==> src/rtl/store_write_queue_pkg.sv <==
// rtl/store_write_queue_pkg.sv - shared widths for the store write queue
package store_write_queue_pkg;
  localparam int SWQ_ADR_W     = 16;
  localparam int SWQ_DAT_W     = 8;
  localparam int SWQ_MAX_BYTES = 3;
  localparam int SWQ_CNT_W     = 2;
endpackage

==> src/rtl/store_write_queue_wq_entry_match.sv <==
// rtl/store_write_queue_wq_entry_match.sv - snoop compare against one queued store entry
module wq_entry_match
  import store_write_queue_pkg::*;
#(
  parameter int ADR_WIDTH = SWQ_ADR_W
) (
  input  logic [ADR_WIDTH-1:0] adr_i,
  input  logic [SWQ_CNT_W-1:0] cnt_i,
  input  logic [SWQ_CNT_W-1:0] idx_i,
  input  logic                 vld_i,
  input  logic [ADR_WIDTH-1:0] snp_adr_i,
  output logic                 match_o
);

  // Modular distance from the entry base makes address wrap fall out for free.
  logic [ADR_WIDTH-1:0] ofs;

  assign ofs     = snp_adr_i - adr_i;
  assign match_o = vld_i && (ofs < ADR_WIDTH'(cnt_i)) && (ofs >= ADR_WIDTH'(idx_i));

endmodule

==> src/rtl/store_write_queue.sv <==
// rtl/store_write_queue.sv - multi-byte store FIFO drained as single-byte writes with read hazard snoop
module store_write_queue
  import store_write_queue_pkg::*;
#(
  parameter int DEPTH     = 4,
  parameter int ADR_WIDTH = SWQ_ADR_W,
  parameter int DAT_WIDTH = SWQ_DAT_W
) (
  input  logic                               clk_i,
  input  logic                               rst_i,
  input  logic                               req_i,
  input  logic [SWQ_CNT_W-1:0]               cnt_i,
  input  logic [ADR_WIDTH-1:0]               adr_i,
  input  logic [SWQ_MAX_BYTES*DAT_WIDTH-1:0] dat_i,
  input  logic                               drain_en_i,
  input  logic [ADR_WIDTH-1:0]               snp_adr_i,
  output logic                               stl_o,
  output logic                               empty_o,
  output logic                               we_o,
  output logic [ADR_WIDTH-1:0]               w_adr_o,
  output logic [DAT_WIDTH-1:0]               w_dat_o,
  output logic                               hit_o
);

  localparam int PTR_W  = $clog2(DEPTH);
  localparam int OCC_W  = PTR_W + 1;
  localparam int SDAT_W = SWQ_MAX_BYTES * DAT_WIDTH;

  logic [ADR_WIDTH-1:0] adr_q [DEPTH];
  logic [SDAT_W-1:0]    dat_q [DEPTH];
  logic [SWQ_CNT_W-1:0] cnt_q [DEPTH];

  logic [PTR_W-1:0]     head_q, head_d, tail_q, tail_d;
  logic [OCC_W-1:0]     occ_q, occ_d;
  logic [SWQ_CNT_W-1:0] idx_q, idx_d;

  logic push, pop, last_byte;
  logic [DEPTH-1:0] match;

  assign empty_o   = (occ_q == '0);
  assign stl_o     = (occ_q == OCC_W'(DEPTH));
  assign we_o      = !empty_o && drain_en_i;
  assign last_byte = (idx_q == cnt_q[head_q] - SWQ_CNT_W'(1));
  assign push      = req_i && (cnt_i != '0) && !stl_o;
  assign pop       = we_o && last_byte;

  // Outputs are forced to zero while empty so stale storage never leaks out.
  assign w_adr_o = empty_o ? '0 : adr_q[head_q] + ADR_WIDTH'(idx_q);
  assign w_dat_o = empty_o ? '0 : dat_q[head_q][int'(idx_q)*DAT_WIDTH +: DAT_WIDTH];

  always_comb begin
    head_d = head_q;
    tail_d = tail_q;
    idx_d  = idx_q;
    occ_d  = occ_q + OCC_W'(push) - OCC_W'(pop);
    if (push) begin
      tail_d = tail_q + PTR_W'(1);
    end
    if (we_o) begin
      if (last_byte) begin
        idx_d  = '0;
        head_d = head_q + PTR_W'(1);
      end else begin
        idx_d = idx_q + SWQ_CNT_W'(1);
      end
    end
  end

  always_ff @(posedge clk_i) begin
    if (rst_i) begin
      head_q <= '0;
      tail_q <= '0;
      occ_q  <= '0;
      idx_q  <= '0;
    end else begin
      head_q <= head_d;
      tail_q <= tail_d;
      occ_q  <= occ_d;
      idx_q  <= idx_d;
    end
  end

  always_ff @(posedge clk_i) begin
    if (!rst_i && push) begin
      adr_q[tail_q] <= adr_i;
      dat_q[tail_q] <= dat_i;
      cnt_q[tail_q] <= cnt_i;
    end
  end

  // Slot validity comes from its distance behind head; only the head slot has consumed bytes.
  for (genvar g = 0; g < DEPTH; g++) begin : g_match
    logic [PTR_W-1:0]     ofs;
    logic [SWQ_CNT_W-1:0] start;
    logic                 vld;

    assign ofs   = PTR_W'(g) - head_q;
    assign start = (ofs == '0) ? idx_q : '0;
    assign vld   = ({1'b0, ofs} < occ_q);

    wq_entry_match #(
      .ADR_WIDTH(ADR_WIDTH)
    ) u_match (
      .adr_i    (adr_q[g]),
      .cnt_i    (cnt_q[g]),
      .idx_i    (start),
      .vld_i    (vld),
      .snp_adr_i(snp_adr_i),
      .match_o  (match[g])
    );
  end

  assign hit_o = |match;

endmodule

==> config.mk <==
export PLATFORM = asap7
export DESIGN_NAME = store_write_queue
export DESIGN_NICKNAME = d
export VERILOG_FILES = /design/src/rtl/store_write_queue_pkg.sv /design/src/rtl/store_write_queue_wq_entry_match.sv /design/src/rtl/store_write_queue.sv
export SDC_FILE = /design/constraint.sdc
export NUM_CORES = 1
export LEC_CHECK = 0
export ABC_AREA = 0
export ABC_CLOCK_PERIOD_IN_PS = 790
export BUFFER_PORTS_ARGS = -buffer_cell BUFx2_ASAP7_75t_R
export CAP_MARGIN = 15
export CORE_ASPECT_RATIO = 1.4
export CORE_UTILIZATION = 25
export CORNER = BC
export DETAILED_ROUTE_END_ITERATION = 6
export GPL_TIMING_DRIVEN = 0
export PLACE_DENSITY_LB_ADDON = 0.05
export SYNTH_ARGS = -nofsm -noshare
export SYNTH_HDL_FRONTEND = slang
export SYNTH_SLANG_ARGS = --single-unit
==> constraint.sdc <==
# times in ps, capacitances in fF
create_clock -name clk_i -period 790 [get_ports clk_i]
set_input_delay 118.5 -clock clk_i [delete_from_list [all_inputs] [get_ports clk_i]]
set_output_delay 118.5 -clock clk_i [all_outputs]
set_load 0.5 [all_outputs]
### Yosys cells after proc, flatten, opt, wreduce, memory -nomap -nowiden

Memory sizes are Yosys's and may differ from the RTL's. A register that Yosys moved wholly into a read port is not among the register bits.
Cells that the tools add are included.

* RAM bits: 168
* output and inout port bits: 28
* register bits: 9
* input bits: 62
* logic and storage cells: 76
* bits in latches: 0
* ROM bits: 0
* memories kept: 3

Memory list
* dat_q: words 4, width 24, rd ports 1, clocked after memory_dff 1, write ports 1, RTL line store_write_queue.sv:30 `logic [SDAT_W-1:0] dat_q [DEPTH];`
* adr_q: words 4, width 16, rd ports 5, clocked after memory_dff 1, write ports 1, RTL line store_write_queue.sv:29 `logic [ADR_WIDTH-1:0] adr_q [DEPTH];`
* cnt_q: words 4, width 2, rd ports 5, clocked after memory_dff 1, write ports 1, RTL line store_write_queue.sv:31 `logic [SWQ_CNT_W-1:0] cnt_q [DEPTH];`

* add/subtract/negate cells: 15
* bitwise gates (word level): 0
* div/mod/pow operators: 0
* shift-type cells: 1
* eq/ne operators: 2
* multipliers: 0
* multiplexer cells: 15
* reductions and logical operators: 24
* order comparisons: 12

Operators with widths (count)
* 16-bit by 2-bit greater-or-equal comparator with 1-bit output: 4
* 16-bit by 2-bit less-than comparator with 1-bit output: 4
* 16-bit subtractor: 4
* 24-bit by 6-bit indexed part select with 8-bit output: 1
* 2-bit two-way mux: 11
* 16-bit by 2-bit adder with 16-bit output: 1
* 16-bit two-way mux: 1
* 1-bit logical AND: 13
* 2-bit by 3-bit less-than comparator with 1-bit output: 4
* 2-bit logical NOT: 4
* 8-bit two-way mux: 1
* 2-bit by 1-bit adder with 2-bit output (second input constant): 3
* 4-bit OR reduction: 1
* 1-bit by 2-bit subtractor with 2-bit output (first input constant): 2
* 2-bit subtractor (first input constant): 2
* 3-bit by 1-bit adder with 3-bit output: 1
* 3-bit equality test (second input constant): 1
* 1-bit logical NOT: 3
* 3-bit logical NOT: 1
* 3-bit by 1-bit subtractor with 3-bit output: 1
* 2-bit equality test: 1
* 1-bit two-way mux: 2
* 2-bit AND reduction: 1
* 2-bit nonzero test: 1
* 2-bit by 1-bit subtractor with 2-bit output (second input constant): 1

### Depth between registers and ports, before layout

Gate-level depths: netlist of run 1.

* depth in word-level cells: 6
* depth in mapped cells: 17
* depth with buffers taken out: 12

### By module

From an unflattened synthesis of run 1, not the netlist that was laid out.

* cells, all modules: 1577
* area total of the unflattened synthesis: 189.963 sq um

Modules (own cells, without submodules)
* store_write_queue: seq. area each 52.196 sq um, area an instance 132.284 sq um, instances 1, cells each 1081
* wq_entry_match: seq. area each 0.000 sq um, area an instance 14.420 sq um, instances 4, cells each 124

### Worst setup path before layout of run 1

Ideal clock, no wire load.

* path kind: register to output
* from: reg with a tool-made name
* to: out w_adr_o[15]
* required time: 671.5 ps
* slack: 259.8 ps
* stages on the path, launching flop included: 17
* data arrival time: 411.7 ps
* buffers on the path: 5
* cells stage by stage: DFFHQNx1 > BUFx3 > BUFx2 > BUFx2 > BUFx2 > BUFx2 > OA211x2 > NOR2x1 > NOR2x1 > FAx1 > AO221x1 > OR5x1 > OR5x1 > NOR2x1 > NAND3x1 > XNOR2x1 > AND2x2

RTL lines
* end: declaration: RTL line store_write_queue.sv:20 `output logic [ADR_WIDTH-1:0] w_adr_o,`

==> flow_results.xml, run 1 <==
<?xml version="1.0" encoding="UTF-8"?>
<metrics>
  <group name="clock_tree">
    <metric name="clock_pin_transition_on_the_worst_setup_and_hold_timing_paths" unit="ps">11</metric>
    <metric name="cts-root-to-sink-buffers" unit="">2</metric>
    <metric name="post_cts.resized_instances" unit="">0</metric>
    <metric name="cts_tree" unit="">built</metric>
    <metric name="clkLatencyLatePin" unit="ps">63</metric>
    <metric name="h_tree_lvls" unit="">4</metric>
    <metric name="cts_root_buffer" unit="">BUFx8_ASAP7_75t_R</metric>
    <metric name="cts_setup_buffers" unit="">0</metric>
    <metric name="numCtsBuffers" unit="">17</metric>
    <metric name="hold_buffers" unit="">0</metric>
    <metric name="cts.sinks" unit="">179</metric>
  </group>
  <group name="timing">
    <metric name="final_critical_path_share_of_the_clock_period" unit="">0.8848</metric>
    <metric name="fmaxAchievable" unit="MHz">1431</metric>
    <metric name="fin_worst_skew" unit="ps">4.000</metric>
    <metric name="hold_viol" unit="">0</metric>
    <metric name="finalMaxSlewViolations" unit="">0</metric>
    <metric name="holdWs" unit="ps">46.43</metric>
    <metric name="tns" unit="ps">0</metric>
    <metric name="fin_crit" unit="ps">699.0</metric>
    <metric name="timing.slew.headroom" unit="">0.7078</metric>
    <metric name="grt_setup_unrepaired" unit="">false</metric>
    <metric name="max_slew.worst_pin.slew" unit="ps">93.51</metric>
    <metric name="finalWorstSetupSlack" unit="ps">91.02</metric>
    <metric name="setup-violations-final" unit="">0</metric>
  </group>
  <group name="pwr">
    <metric name="power.ir.vdd_worst" unit="uV">2582</metric>
    <metric name="p_per_area" unit="nW/um^2">12980</metric>
    <metric name="power.static_leakage" unit="nW">138.6</metric>
  </group>
  <group name="detailed_routing">
    <metric name="m4WireLength" unit="um">225</metric>
    <metric name="drt_wl_total" unit="um">6462</metric>
    <metric name="drt_pass1_iterations" unit="">4</metric>
    <metric name="post_dr_vias_cell" unit="">7.611</metric>
    <metric name="wl_m3" unit="um">3612</metric>
    <metric name="wl_per_cell" unit="um">3.410</metric>
    <metric name="detail_route.wirelength.m2" unit="um">2539</metric>
    <metric name="drt.antenna.violating_nets" unit="">0</metric>
    <metric name="drtIter0Drc" unit="">262</metric>
    <metric name="detailroute.via_count" unit="">14422</metric>
    <metric name="drc" unit="">0</metric>
  </group>
  <group name="cells_and_area">
    <metric name="final_layout_net_count" unit="">1713</metric>
    <metric name="register_area" unit="um^2">52.20</metric>
    <metric name="fillcell_total" unit="">3568</metric>
    <metric name="multiInputGateArea" unit="um^2">121.9</metric>
    <metric name="area_growth" unit="%">11.04</metric>
    <metric name="antenna-diode-count" unit="">0</metric>
    <metric name="finish.utilization" unit="">0.2802</metric>
    <metric name="proportion_of_layout_cells_with_a_drive_suffix_above_1" unit="">0.3754</metric>
    <metric name="stdcell_count" unit="">1895</metric>
  </group>
  <group name="place">
    <metric name="port_buffers" unit="">80</metric>
    <metric name="dpl.cell_count" unit="">1864</metric>
    <metric name="place.detailed.hpwl" unit="um">5047</metric>
    <metric name="pre_cts_ws" unit="ps">154.3</metric>
    <metric name="gpl.final_weighted_congestion" unit="">0.5625</metric>
  </group>
  <group name="global_routing">
    <metric name="first_global_vias" unit="">12992</metric>
    <metric name="grt_max_degree" unit="">17</metric>
    <metric name="wire_length_of_the_first_global_routing_pass" unit="um">8915</metric>
    <metric name="gr-usage-all-layers" unit="">0.08903</metric>
    <metric name="gr-total-overflow" unit="">0</metric>
  </group>
  <group name="floorplan">
    <metric name="initial_utilization" unit="">0.2524</metric>
    <metric name="fp.coreArea" unit="um^2">742.6</metric>
    <metric name="die_x" unit="um">25.14</metric>
    <metric name="placement_rows" unit="">119</metric>
    <metric name="floorplan.die.height" unit="um">34.40</metric>
    <metric name="fp.dieArea" unit="um^2">864.7</metric>
    <metric name="io_pins" unit="">90</metric>
  </group>
  <group name="critical_path">
    <metric name="crit_path_frequent_cell" unit="">BUFx2_ASAP7_75t_R</metric>
    <metric name="kind_of_start_point_of_the_critical_path" unit="">register</metric>
    <metric name="crit_type" unit="">register to output port</metric>
    <metric name="cp_cell_sequence" unit="">BUFx3 &gt; BUFx2 &gt; BUFx2 &gt; BUFx2 &gt; BUFx2 &gt; OA211x2 &gt; NOR2x1 &gt; NOR2x1 &gt; FAx1 &gt; AO221x1 &gt; OR5x1 &gt; OR5x1 &gt; NOR2x1 &gt; NAND3x1 &gt; XNOR2x1 &gt; AND2x2 &gt; BUFx2</metric>
    <metric name="timing.critical_path.buf_inv" unit="">6</metric>
    <metric name="slowest_stage" unit="">OR5x1_ASAP7_75t_R</metric>
    <metric name="worst_ep_required_time" unit="ps">672</metric>
    <metric name="cpPeakStageDelay" unit="ps">54</metric>
    <metric name="cpLargestDelayFamily" unit="">simple AND/OR/NAND/NOR gates</metric>
    <metric name="setup.worst_path.end_class" unit="">output port</metric>
    <metric name="cp.arrival" unit="ps">580</metric>
    <metric name="critPathMaxFanout" unit="">10</metric>
  </group>
  <group name="min_path">
    <metric name="worstHoldPathType" unit="">register to register</metric>
  </group>
  <group name="synth">
    <metric name="synth_warnings" unit="">1</metric>
    <metric name="seq_total_area_yosys" unit="">0.2785</metric>
    <metric name="post_synth.cell_area_avg" unit="um^2">0.1212</metric>
    <metric name="synthFlopType" unit="">DFFHQNx1_ASAP7_75t_R</metric>
    <metric name="post_synth_xor_area_fraction" unit="">0.1002</metric>
    <metric name="synth_fa_ha_area_frac" unit="">0.02614</metric>
    <metric name="post_synth_inst_count" unit="">1546</metric>
    <metric name="dominant_combinational_cell_family_by_area_after_synthesis" unit="">compound AO/OA/AOI/OAI gates</metric>
    <metric name="synth_fp_nets" unit="">1614</metric>
    <metric name="post_synth_and_or_nand_nor_area_fraction" unit="">0.2621</metric>
    <metric name="ys_async_sr_fraction" unit="">0</metric>
    <metric name="post_synthesis_cell_type_count" unit="">45</metric>
    <metric name="synth-compound-area-share" unit="">0.2622</metric>
    <metric name="mappedNetlistArea" unit="um^2">187.4</metric>
    <metric name="synth.ff_latch_count" unit="">179</metric>
  </group>
  <group name="flow_run">
    <metric name="cap_violations" unit="">0</metric>
  </group>
  <group name="run_status">
    <metric name="run_status" unit="">completed</metric>
  </group>
</metrics>
## cells in the final DEF, fill, tap and decap left out, types with 10 or more instances in the layout
| cell | n |
|---|---|
| AO21x1_ASAP7_75t_R | 243 |
| NOR2x1_ASAP7_75t_R | 200 |
| DFFHQNx1_ASAP7_75t_R | 179 |
| BUFx2_ASAP7_75t_R | 178 |
| OA211x2_ASAP7_75t_R | 100 |
| INVx1_ASAP7_75t_R | 95 |
| NAND2x1_ASAP7_75t_R | 95 |
| AND2x2_ASAP7_75t_R | 73 |
| XNOR2x2_ASAP7_75t_R | 60 |
| XOR2x2_ASAP7_75t_R | 56 |
| OR3x1_ASAP7_75t_R | 44 |
| OR2x2_ASAP7_75t_R | 40 |
| AND3x1_ASAP7_75t_R | 33 |
| OAI21x1_ASAP7_75t_R | 30 |
| MAJx2_ASAP7_75t_R | 28 |
| OA21x2_ASAP7_75t_R | 19 |
| BUFx16f_ASAP7_75t_R | 16 |
| AND4x1_ASAP7_75t_R | 14 |
| AO32x1_ASAP7_75t_R | 13 |
| AOI21x1_ASAP7_75t_R | 13 |
| OR4x1_ASAP7_75t_R | 12 |
| AO221x1_ASAP7_75t_R | 10 |
| AND5x1_ASAP7_75t_R | 10 |
## flip-flops by register name, indices dropped and copies added (netlist names), named ones only
signal / flops
adr_q: 64
tail_q: 2
head_q: 2
cnt_q: 8
dat_q: 96
occ_q: 3
idx_q: 2
## where the power goes
group | leakage [nW] | switching [mW] | internal [mW] | total (mW)
Clock | 7.33 | 0.162 | 0.253 | 0.415
Combinational | 105 | 0.675 | 0.814 | 1.49
Sequential | 26.3 | 0.171 | 0.627 | 0.798
Total | 139 | 1.01 | 1.69 | 2.70
## cells in the mapped netlist (10+ instances only)
library cell / count / area share
NAND2x1_ASAP7_75t_R: 95 / 0.044
AND3x1_ASAP7_75t_R: 33 / 0.015
XNOR2x2_ASAP7_75t_R: 60 / 0.051
INVx1_ASAP7_75t_R: 95 / 0.022
DFFHQNx1_ASAP7_75t_R: 179 / 0.28
OA21x2_ASAP7_75t_R: 19 / 0.010
OR2x2_ASAP7_75t_R: 40 / 0.019
AO221x1_ASAP7_75t_R: 10 / 0.0078
OA211x2_ASAP7_75t_R: 100 / 0.062
BUFx2_ASAP7_75t_R: 97 / 0.038
AOI21x1_ASAP7_75t_R: 13 / 0.0081
AND5x1_ASAP7_75t_R: 10 / 0.0062
AO21x1_ASAP7_75t_R: 243 / 0.11
XOR2x2_ASAP7_75t_R: 56 / 0.048
OR3x1_ASAP7_75t_R: 44 / 0.021
MAJx2_ASAP7_75t_R: 28 / 0.020
AND2x2_ASAP7_75t_R: 73 / 0.034
OR4x1_ASAP7_75t_R: 12 / 0.0065
AND4x1_ASAP7_75t_R: 14 / 0.0076
AO32x1_ASAP7_75t_R: 13 / 0.0081
OAI21x1_ASAP7_75t_R: 30 / 0.019
NOR2x1_ASAP7_75t_R: 200 / 0.093
## through the flow
stage / instance area (um^2) / power [mW]
final: 208.1 / 2.702
after global routing: 208.1 / 2.803
after CTS: 208.1 / 2.724
after detailed placement: 200.2 / 2.307
after global placement: 200.2 / 2.307
after floorplan: 187.4 / 2.050
## metal layers
layer	GRT usage	vias to the layer above
M1	-	5511
M2	0.1827	8392
M3	0.2103	455
M4	0.01814	62
M5	0.01438	2
M6	0	0
M7	0	-
## final cells by class
| class | count | share of cell area |
|---|---|---|
| well taps | 238 | 0.03335 |
| plain buffers | 115 | 0.04379 |
| repair buffers | 80 | 0.02803 |
| inverters | 95 | 0.01997 |
| flip-flops and latches | 179 | 0.2508 |
| clock inverters | 7 | 0.005185 |
| multi-input cells | 1157 | 0.5860 |
| clock buffers | 24 | 0.03286 |
## worst min-delay path: cells and delay by family, from the launching register on
family / cells / cell delay (ps)
flip-flops: 1 / 34
AO/OA/AOI/OAI: 1 / 16
buffers and inverters: 1 / 7
## final timing paths
path                    startpoint                     to  slack [ps]  cells after the start
max                       register            w_adr_o[15]          91                     17
min          dat_q[3][2]$_DFFE_PP_  dat_q[3][2]$_DFFE_PP_          46                      2
max reg2reg               register    occ_q[2]$_SDFF_PP0_         424                     14
min reg2reg  dat_q[3][2]$_DFFE_PP_  dat_q[3][2]$_DFFE_PP_          46                      2
## logic make-up (layout without fill, tap and decap cells)
| logic type | Yosys count | after routing |
|---|---|---|
| and+or+nand+nor | 542 | 542 |
| AOI/OAI and AO/OA | 464 | 464 |
| buffers and inverters | 210 | 321 |
| DFF | 179 | 179 |
| xor gates and xnor gates | 117 | 117 |
| adders and majority gates | 34 | 34 |
No activity file was read; power rests on OpenSTA's default activity.
==> run 2, diff against run 1 <==
- ABC_CLOCK_PERIOD_IN_PS: 790 -> 590
- REMOVE_ABC_BUFFERS: unset -> 1
- clock period: 790 -> 590 ps (I/O delays scaled with it)
==> flow_results.xml, run 2 (same netlist as run 1, synthesis figures left out) <==
<?xml version="1.0" encoding="UTF-8"?>
<metrics>
  <group name="run_status">
    <metric name="run_status" unit="">completed</metric>
  </group>
  <group name="critical_path">
    <metric name="worst_ep_required_time" unit="ps">501</metric>
    <metric name="crit_type" unit="">register to output port</metric>
    <metric name="cp.arrival" unit="ps">482</metric>
    <metric name="setup.worst_path.end_class" unit="">output port</metric>
    <metric name="kind_of_start_point_of_the_critical_path" unit="">register</metric>
    <metric name="critPathMaxFanout" unit="">34</metric>
    <metric name="ff2ff_setup_slack" unit="ps">224</metric>
  </group>
  <group name="place">
    <metric name="postPlaceCellArea" unit="um^2">196.3</metric>
    <metric name="place.detailed.hpwl" unit="um">3981</metric>
    <metric name="gpl.final_weighted_congestion" unit="">0.5480</metric>
    <metric name="dpl.cell_count" unit="">1772</metric>
    <metric name="pre_cts_ws" unit="ps">-62.63</metric>
    <metric name="port_buffers" unit="">89</metric>
  </group>
  <group name="clock_tree">
    <metric name="numCtsBuffers" unit="">17</metric>
    <metric name="cts_root_buffer" unit="">BUFx8_ASAP7_75t_R</metric>
    <metric name="clock_pin_transition_on_the_worst_setup_and_hold_timing_paths" unit="ps">12</metric>
    <metric name="cts.sinks" unit="">179</metric>
    <metric name="cts-root-to-sink-buffers" unit="">2</metric>
    <metric name="clkLatencyLatePin" unit="ps">64</metric>
    <metric name="h_tree_lvls" unit="">4</metric>
    <metric name="cts_tree" unit="">built</metric>
    <metric name="hold_buffers" unit="">0</metric>
  </group>
  <group name="global_routing">
    <metric name="grt_max_degree" unit="">41</metric>
    <metric name="gr-total-overflow" unit="">0</metric>
    <metric name="wire_length_of_the_first_global_routing_pass" unit="um">7649</metric>
    <metric name="first_global_vias" unit="">11990</metric>
    <metric name="gr-usage-all-layers" unit="">0.07447</metric>
  </group>
  <group name="timing">
    <metric name="fin_crit" unit="ps">570.2</metric>
    <metric name="grt_setup_unrepaired" unit="">false</metric>
    <metric name="fmaxAchievable" unit="MHz">1754</metric>
    <metric name="finalWorstSetupSlack" unit="ps">19.79</metric>
    <metric name="max_slew.worst_pin.slew" unit="ps">168.8</metric>
    <metric name="final_critical_path_share_of_the_clock_period" unit="">0.9664</metric>
    <metric name="setup-violations-final" unit="">0</metric>
    <metric name="fin_worst_skew" unit="ps">5.685</metric>
    <metric name="timing.slew.headroom" unit="">0.4727</metric>
    <metric name="finalMaxSlewViolations" unit="">0</metric>
    <metric name="holdWs" unit="ps">36.77</metric>
    <metric name="hold_viol" unit="">0</metric>
  </group>
  <group name="cells_and_area">
    <metric name="regMostFlops" unit="">dat_q</metric>
    <metric name="stdcell_count" unit="">1812</metric>
    <metric name="largest_reg_flops" unit="">96</metric>
    <metric name="fillcell_total" unit="">3420</metric>
    <metric name="reg.largest.list" unit="">dat_q: 96 flops, adr_q: 64 flops, cnt_q: 8 flops</metric>
    <metric name="antenna-diode-count" unit="">0</metric>
    <metric name="mostFrequentLayoutCell" unit="">AO21x1_ASAP7_75t_R</metric>
    <metric name="final_layout_net_count" unit="">1630</metric>
    <metric name="area_growth" unit="%">9.391</metric>
    <metric name="proportion_of_layout_cells_with_a_drive_suffix_above_1" unit="">0.3488</metric>
    <metric name="finish.utilization" unit="">0.2761</metric>
    <metric name="layout_common_cells" unit="">AO21x1_ASAP7_75t_R, NOR2x1_ASAP7_75t_R, DFFHQNx1_ASAP7_75t_R</metric>
    <metric name="final_design_area_no_fill" unit="um^2">205.0</metric>
  </group>
  <group name="floorplan">
    <metric name="floorplan.die.height" unit="um">34.40</metric>
    <metric name="initial_utilization" unit="">0.2524</metric>
    <metric name="fp.dieArea" unit="um^2">864.7</metric>
    <metric name="fp.coreArea" unit="um^2">742.6</metric>
    <metric name="io_pins" unit="">90</metric>
    <metric name="die_x" unit="um">25.14</metric>
    <metric name="placement_rows" unit="">119</metric>
  </group>
  <group name="pwr">
    <metric name="p_per_area" unit="nW/um^2">17140</metric>
    <metric name="power.ir.vdd_worst" unit="uV">2481</metric>
    <metric name="power.static_leakage" unit="nW">140.1</metric>
  </group>
  <group name="min_path">
    <metric name="worstHoldPathType" unit="">primary input to register</metric>
  </group>
  <group name="flow_run">
    <metric name="cap_violations" unit="">0</metric>
  </group>
  <group name="detailed_routing">
    <metric name="post_dr_vias_cell" unit="">7.273</metric>
    <metric name="drt.antenna.violating_nets" unit="">0</metric>
    <metric name="drc" unit="">0</metric>
    <metric name="drt_wl_total" unit="um">5345</metric>
    <metric name="drt_pass1_iterations" unit="">4</metric>
    <metric name="drtIter0Drc" unit="">317</metric>
    <metric name="wl_per_cell" unit="um">2.950</metric>
    <metric name="detailroute.via_count" unit="">13179</metric>
  </group>
</metrics>
run 2: timing repair:
item	4_1_cts	5_1_grt
gates cloned	0	0
pin swaps	2	4
setup endpoints to repair	10	3
endpoints found under the hold margin	0	0
resized for setup	10	0
setup buffers	5	4
run 2: final timing paths:
check | startpoint | end | depth (start not counted)
setup / recovery | register | w_adr_o[15] | 14
hold / removal | rst_i | idx_q[0]$_SDFFE_PP0P_ | 2
setup reg to reg | occ_q[1]$_SDFF_PP0_ | occ_q[2]$_SDFF_PP0_ | 11
hold reg to reg | dat_q[3][2]$_DFFE_PP_ | dat_q[3][2]$_DFFE_PP_ | 2
run 2: per-layer routing:
layer  global-route usage  up-vias  wire (um)
M1                      -     5345          -
M2                 0.1501     7414       2064
M3                 0.1702      349       2922
M4                0.02022       71        230
M5                0.01770        0        128
M6                      0        0          0
M7                      0        -          0
run 2: through the flow:
stage          TNS [ps]  total power [mW]
2_1_floorplan     -1553             2.711
3_3_place_gp      -9776             3.031
3_5_place_dp     -187.3             3.006
4_1_cts               0             3.553
5_1_grt               0             3.659
6_report              0             3.515
run 2: cell type report:
| cell class | count | area, um^2 | area share |
|---|---|---|---|
| Clock inverter | 7 | 1.137 | 0.005548 |
| Timing Repair Buffer | 112 | 11.88 | 0.05797 |
| Sequential cell | 179 | 52.25 | 0.2549 |
| Multi-Input combinational cell | 1157 | 122.1 | 0.5954 |
| Tap cell | 238 | 6.940 | 0.03385 |
| Inverter | 95 | 4.243 | 0.02070 |
| Clock buffer | 24 | 6.474 | 0.03158 |
run 2: power breakdown:
group	switching, mW	total [mW]	internal (mW)
Clock	0.217	0.537	0.320
Combinational	0.764	1.84	1.07
Sequential	0.302	1.14	0.841
Total	1.28	3.51	2.23
run 2: worst max-delay path, stage by stage, from the launching register on:
cell and delay, ps:
DFFHQNx3_ASAP7_75t_R 50, BUFx16f_ASAP7_75t_R 19, INVx4_ASAP7_75t_R 23, BUFx16f_ASAP7_75t_R 26, OAI21x1_ASAP7_75t_R 14, AO21x1_ASAP7_75t_R 20, FAx1_ASAP7_75t_R 22, AO221x2_ASAP7_75t_R 38
OR5x2_ASAP7_75t_R 45, OR5x1_ASAP7_75t_R 45, NOR2x2_ASAP7_75t_R 16, NAND3x1_ASAP7_75t_R 13, XNOR2x1_ASAP7_75t_R 17, AND2x2_ASAP7_75t_R 14, BUFx2_ASAP7_75t_R 13
==> run 3, diff against run 2 <==
- ABC_CLOCK_PERIOD_IN_PS: 590 -> 460
- PLACE_DENSITY: unset -> 0.39
- PLACE_DENSITY_LB_ADDON: 0.05 -> unset
- clock period: 590 -> 460 ps (I/O delays scaled with it)
==> flow_results.xml, run 3 (same netlist as run 1, synthesis figures left out) <==
<?xml version="1.0" encoding="UTF-8"?>
<metrics>
  <group name="run_status">
    <metric name="run_status" unit="">finished with violations</metric>
    <metric name="failed_checks" unit="">setup timing</metric>
  </group>
  <group name="cells_and_area">
    <metric name="final_layout_net_count" unit="">1657</metric>
    <metric name="fillcell_total" unit="">3369</metric>
    <metric name="reg.largest.list" unit="">dat_q: 96 flops, adr_q: 64 flops, cnt_q: 8 flops</metric>
    <metric name="largest_reg_flops" unit="">96</metric>
    <metric name="antenna-diode-count" unit="">0</metric>
    <metric name="finish.utilization" unit="">0.2813</metric>
    <metric name="mostFrequentLayoutCell" unit="">AO21x1_ASAP7_75t_R</metric>
    <metric name="layout_common_cells" unit="">AO21x1_ASAP7_75t_R, NOR2x1_ASAP7_75t_R, DFFHQNx1_ASAP7_75t_R</metric>
    <metric name="area_growth" unit="%">11.48</metric>
    <metric name="regMostFlops" unit="">dat_q</metric>
    <metric name="proportion_of_layout_cells_with_a_drive_suffix_above_1" unit="">0.3666</metric>
  </group>
  <group name="timing">
    <metric name="fin_crit" unit="ps">507.3</metric>
    <metric name="final_critical_path_share_of_the_clock_period" unit="">1.103</metric>
    <metric name="max_slew.worst_pin.slew" unit="ps">158.3</metric>
    <metric name="finalMaxSlewViolations" unit="">0</metric>
    <metric name="setup-violations-final" unit="">8</metric>
    <metric name="grt_setup_unrepaired" unit="">true</metric>
    <metric name="timing.slew.headroom" unit="">0.5052</metric>
    <metric name="tns" unit="ps">-263.6</metric>
    <metric name="finalWorstSetupSlack" unit="ps">-47.29</metric>
    <metric name="hold_viol" unit="">0</metric>
    <metric name="fin_worst_skew" unit="ps">9.129</metric>
    <metric name="fmaxAchievable" unit="MHz">1971</metric>
  </group>
  <group name="global_routing">
    <metric name="grt-busiest-layer" unit="">M3</metric>
    <metric name="gr-total-overflow" unit="">0</metric>
    <metric name="grtUsagem4" unit="">0.01947</metric>
    <metric name="groute.layer.m3.usage" unit="">0.1626</metric>
    <metric name="global_route_m2_usage" unit="">0.1517</metric>
    <metric name="gr-usage-all-layers" unit="">0.07281</metric>
    <metric name="first_global_vias" unit="">12080</metric>
    <metric name="grt_max_degree" unit="">40</metric>
    <metric name="wire_length_of_the_first_global_routing_pass" unit="um">7530</metric>
  </group>
  <group name="pwr">
    <metric name="p_per_area" unit="nW/um^2">22100</metric>
    <metric name="power.static_leakage" unit="nW">144.8</metric>
    <metric name="power.ir.vdd_worst" unit="uV">3640</metric>
  </group>
  <group name="floorplan">
    <metric name="placement_rows" unit="">119</metric>
    <metric name="fp.coreArea" unit="um^2">742.6</metric>
    <metric name="die_x" unit="um">25.14</metric>
    <metric name="fp.dieArea" unit="um^2">864.7</metric>
    <metric name="initial_utilization" unit="">0.2524</metric>
    <metric name="io_pins" unit="">90</metric>
    <metric name="floorplan.die.height" unit="um">34.40</metric>
  </group>
  <group name="detailed_routing">
    <metric name="wl_per_cell" unit="um">2.864</metric>
    <metric name="drt_pass1_iterations" unit="">4</metric>
    <metric name="drtIter0Drc" unit="">279</metric>
    <metric name="drc" unit="">0</metric>
    <metric name="drt_wl_total" unit="um">5266</metric>
    <metric name="post_dr_vias_cell" unit="">7.291</metric>
    <metric name="detailroute.via_count" unit="">13408</metric>
    <metric name="drt.antenna.violating_nets" unit="">0</metric>
  </group>
  <group name="critical_path">
    <metric name="rr_endpoint" unit="">occ_q[2]$_SDFF_PP0_</metric>
    <metric name="r2r.worst_path.cells" unit="">11</metric>
    <metric name="slowest_stage" unit="">DFFHQNx3_ASAP7_75t_R</metric>
    <metric name="crit_type" unit="">register to output port</metric>
    <metric name="cp_cell_sequence" unit="">BUFx16f &gt; BUFx16f &gt; BUFx6f &gt; OR2x2 &gt; OAI21x1 &gt; AO21x1 &gt; FAx1 &gt; AO221x2 &gt; OR5x2 &gt; OR5x1 &gt; NOR2x2 &gt; XOR2x2 &gt; AND2x2 &gt; BUFx3</metric>
    <metric name="setup.worst_path.end_class" unit="">output port</metric>
    <metric name="crit_path_frequent_cell" unit="">BUFx16f_ASAP7_75t_R</metric>
    <metric name="crit-reg2reg-launch" unit="">occ_q[0]$_SDFF_PP0_</metric>
    <metric name="cpPeakStageDelay" unit="ps">52</metric>
    <metric name="worst_ep_required_time" unit="ps">391</metric>
    <metric name="ff2ff_setup_slack" unit="ps">99</metric>
    <metric name="timing.critical_path.buf_inv" unit="">4</metric>
    <metric name="cp.arrival" unit="ps">438</metric>
    <metric name="kind_of_start_point_of_the_critical_path" unit="">register</metric>
    <metric name="critPathMaxFanout" unit="">5</metric>
    <metric name="cpLargestDelayFamily" unit="">simple AND/OR/NAND/NOR gates</metric>
  </group>
  <group name="clock_tree">
    <metric name="clkLatencyLatePin" unit="ps">66</metric>
    <metric name="cts_root_buffer" unit="">BUFx8_ASAP7_75t_R</metric>
    <metric name="clock_pin_transition_on_the_worst_setup_and_hold_timing_paths" unit="ps">12</metric>
    <metric name="h_tree_lvls" unit="">4</metric>
    <metric name="cts.sinks" unit="">179</metric>
    <metric name="cts-root-to-sink-buffers" unit="">2</metric>
    <metric name="hold_buffers" unit="">0</metric>
    <metric name="cts_tree" unit="">built</metric>
    <metric name="numCtsBuffers" unit="">17</metric>
  </group>
  <group name="min_path">
    <metric name="worstHoldPathType" unit="">primary input to register</metric>
    <metric name="worst_hold_endpoint" unit="">idx_q[0]$_SDFFE_PP0P_</metric>
    <metric name="hold_depth" unit="">2</metric>
    <metric name="hold_path_startpoint" unit="">rst_i</metric>
  </group>
  <group name="place">
    <metric name="gpl.final_weighted_congestion" unit="">0.5570</metric>
    <metric name="place.detailed.hpwl" unit="um">3768</metric>
    <metric name="port_buffers" unit="">89</metric>
  </group>
  <group name="flow_run">
    <metric name="cap_violations" unit="">0</metric>
  </group>
</metrics>
## run 3: changes by cell type in the layout (fill, tap and decap cells not counted), sizes merged
cell	delta
BUF	+26
CKINVDC	+2
INV	-1
## run 3: stage by stage
step,hold WS [ps],total power [mW],cell area (um^2),instances,setup slack (ps)
2_1_floorplan,44.88,3.477,178.3,1431,-266.3
3_3_place_gp,46.65,3.864,191.7,1758,-540.9
3_5_place_dp,46.48,3.837,196.1,1772,-158.9
5_1_grt,12.51,4.797,208.9,1839,-64.45
6_report,15.45,4.617,208.9,1839,-47.29
4_1_cts,11.49,4.604,207.4,1825,-53.74
## run 3: how the worst max path moves through the flow
stage / slack [ps] / to / cells past startpoint
floorplan: -266 / w_adr_o[15] / 11
global placement: -541 / w_adr_o[15] / 12
detailed placement: -159 / w_adr_o[15] / 15
CTS: -54 / w_adr_o[15] / 15
global route: -64 / w_adr_o[15] / 15
finish: -47 / w_adr_o[13] / 14
## run 3: repair_timing
action,4_1_cts,5_1_grt
setup endpoints to repair,20,12
endpoints found under the hold margin,0,0
gates resized for setup,26,8
setup buffers,20,14
cloned,3,1
pin swaps,7,21
## run 3: layout make-up
class | instances | area (um^2) | share of cell area
inverter | 95 | 4.316 | 0.02066
tap | 238 | 6.940 | 0.03322
sequential | 179 | 52.34 | 0.2506
clock inverter | 8 | 1.706 | 0.008166
timing repair buffer | 139 | 14.38 | 0.06882
multi-input combinational | 1157 | 122.3 | 0.5856
clock buffer | 23 | 6.882 | 0.03294
## run 3: layer usage
metal | part of all wire | wire [um] | up-vias
M2 | 0.40 | 2092 | 7574
M1 | - | - | 5399
M7 | 0 | 0 | -
M4 | 0.045 | 238 | 68
M6 | 0 | 0 | 0
M3 | 0.53 | 2811 | 367
M5 | 0.024 | 124 | 0
## run 3: where the power goes
group	switching, mW	total, mW	internal, mW
sequential	0.380	1.46	1.08
combinational	0.998	2.42	1.42
clock	0.287	0.736	0.449
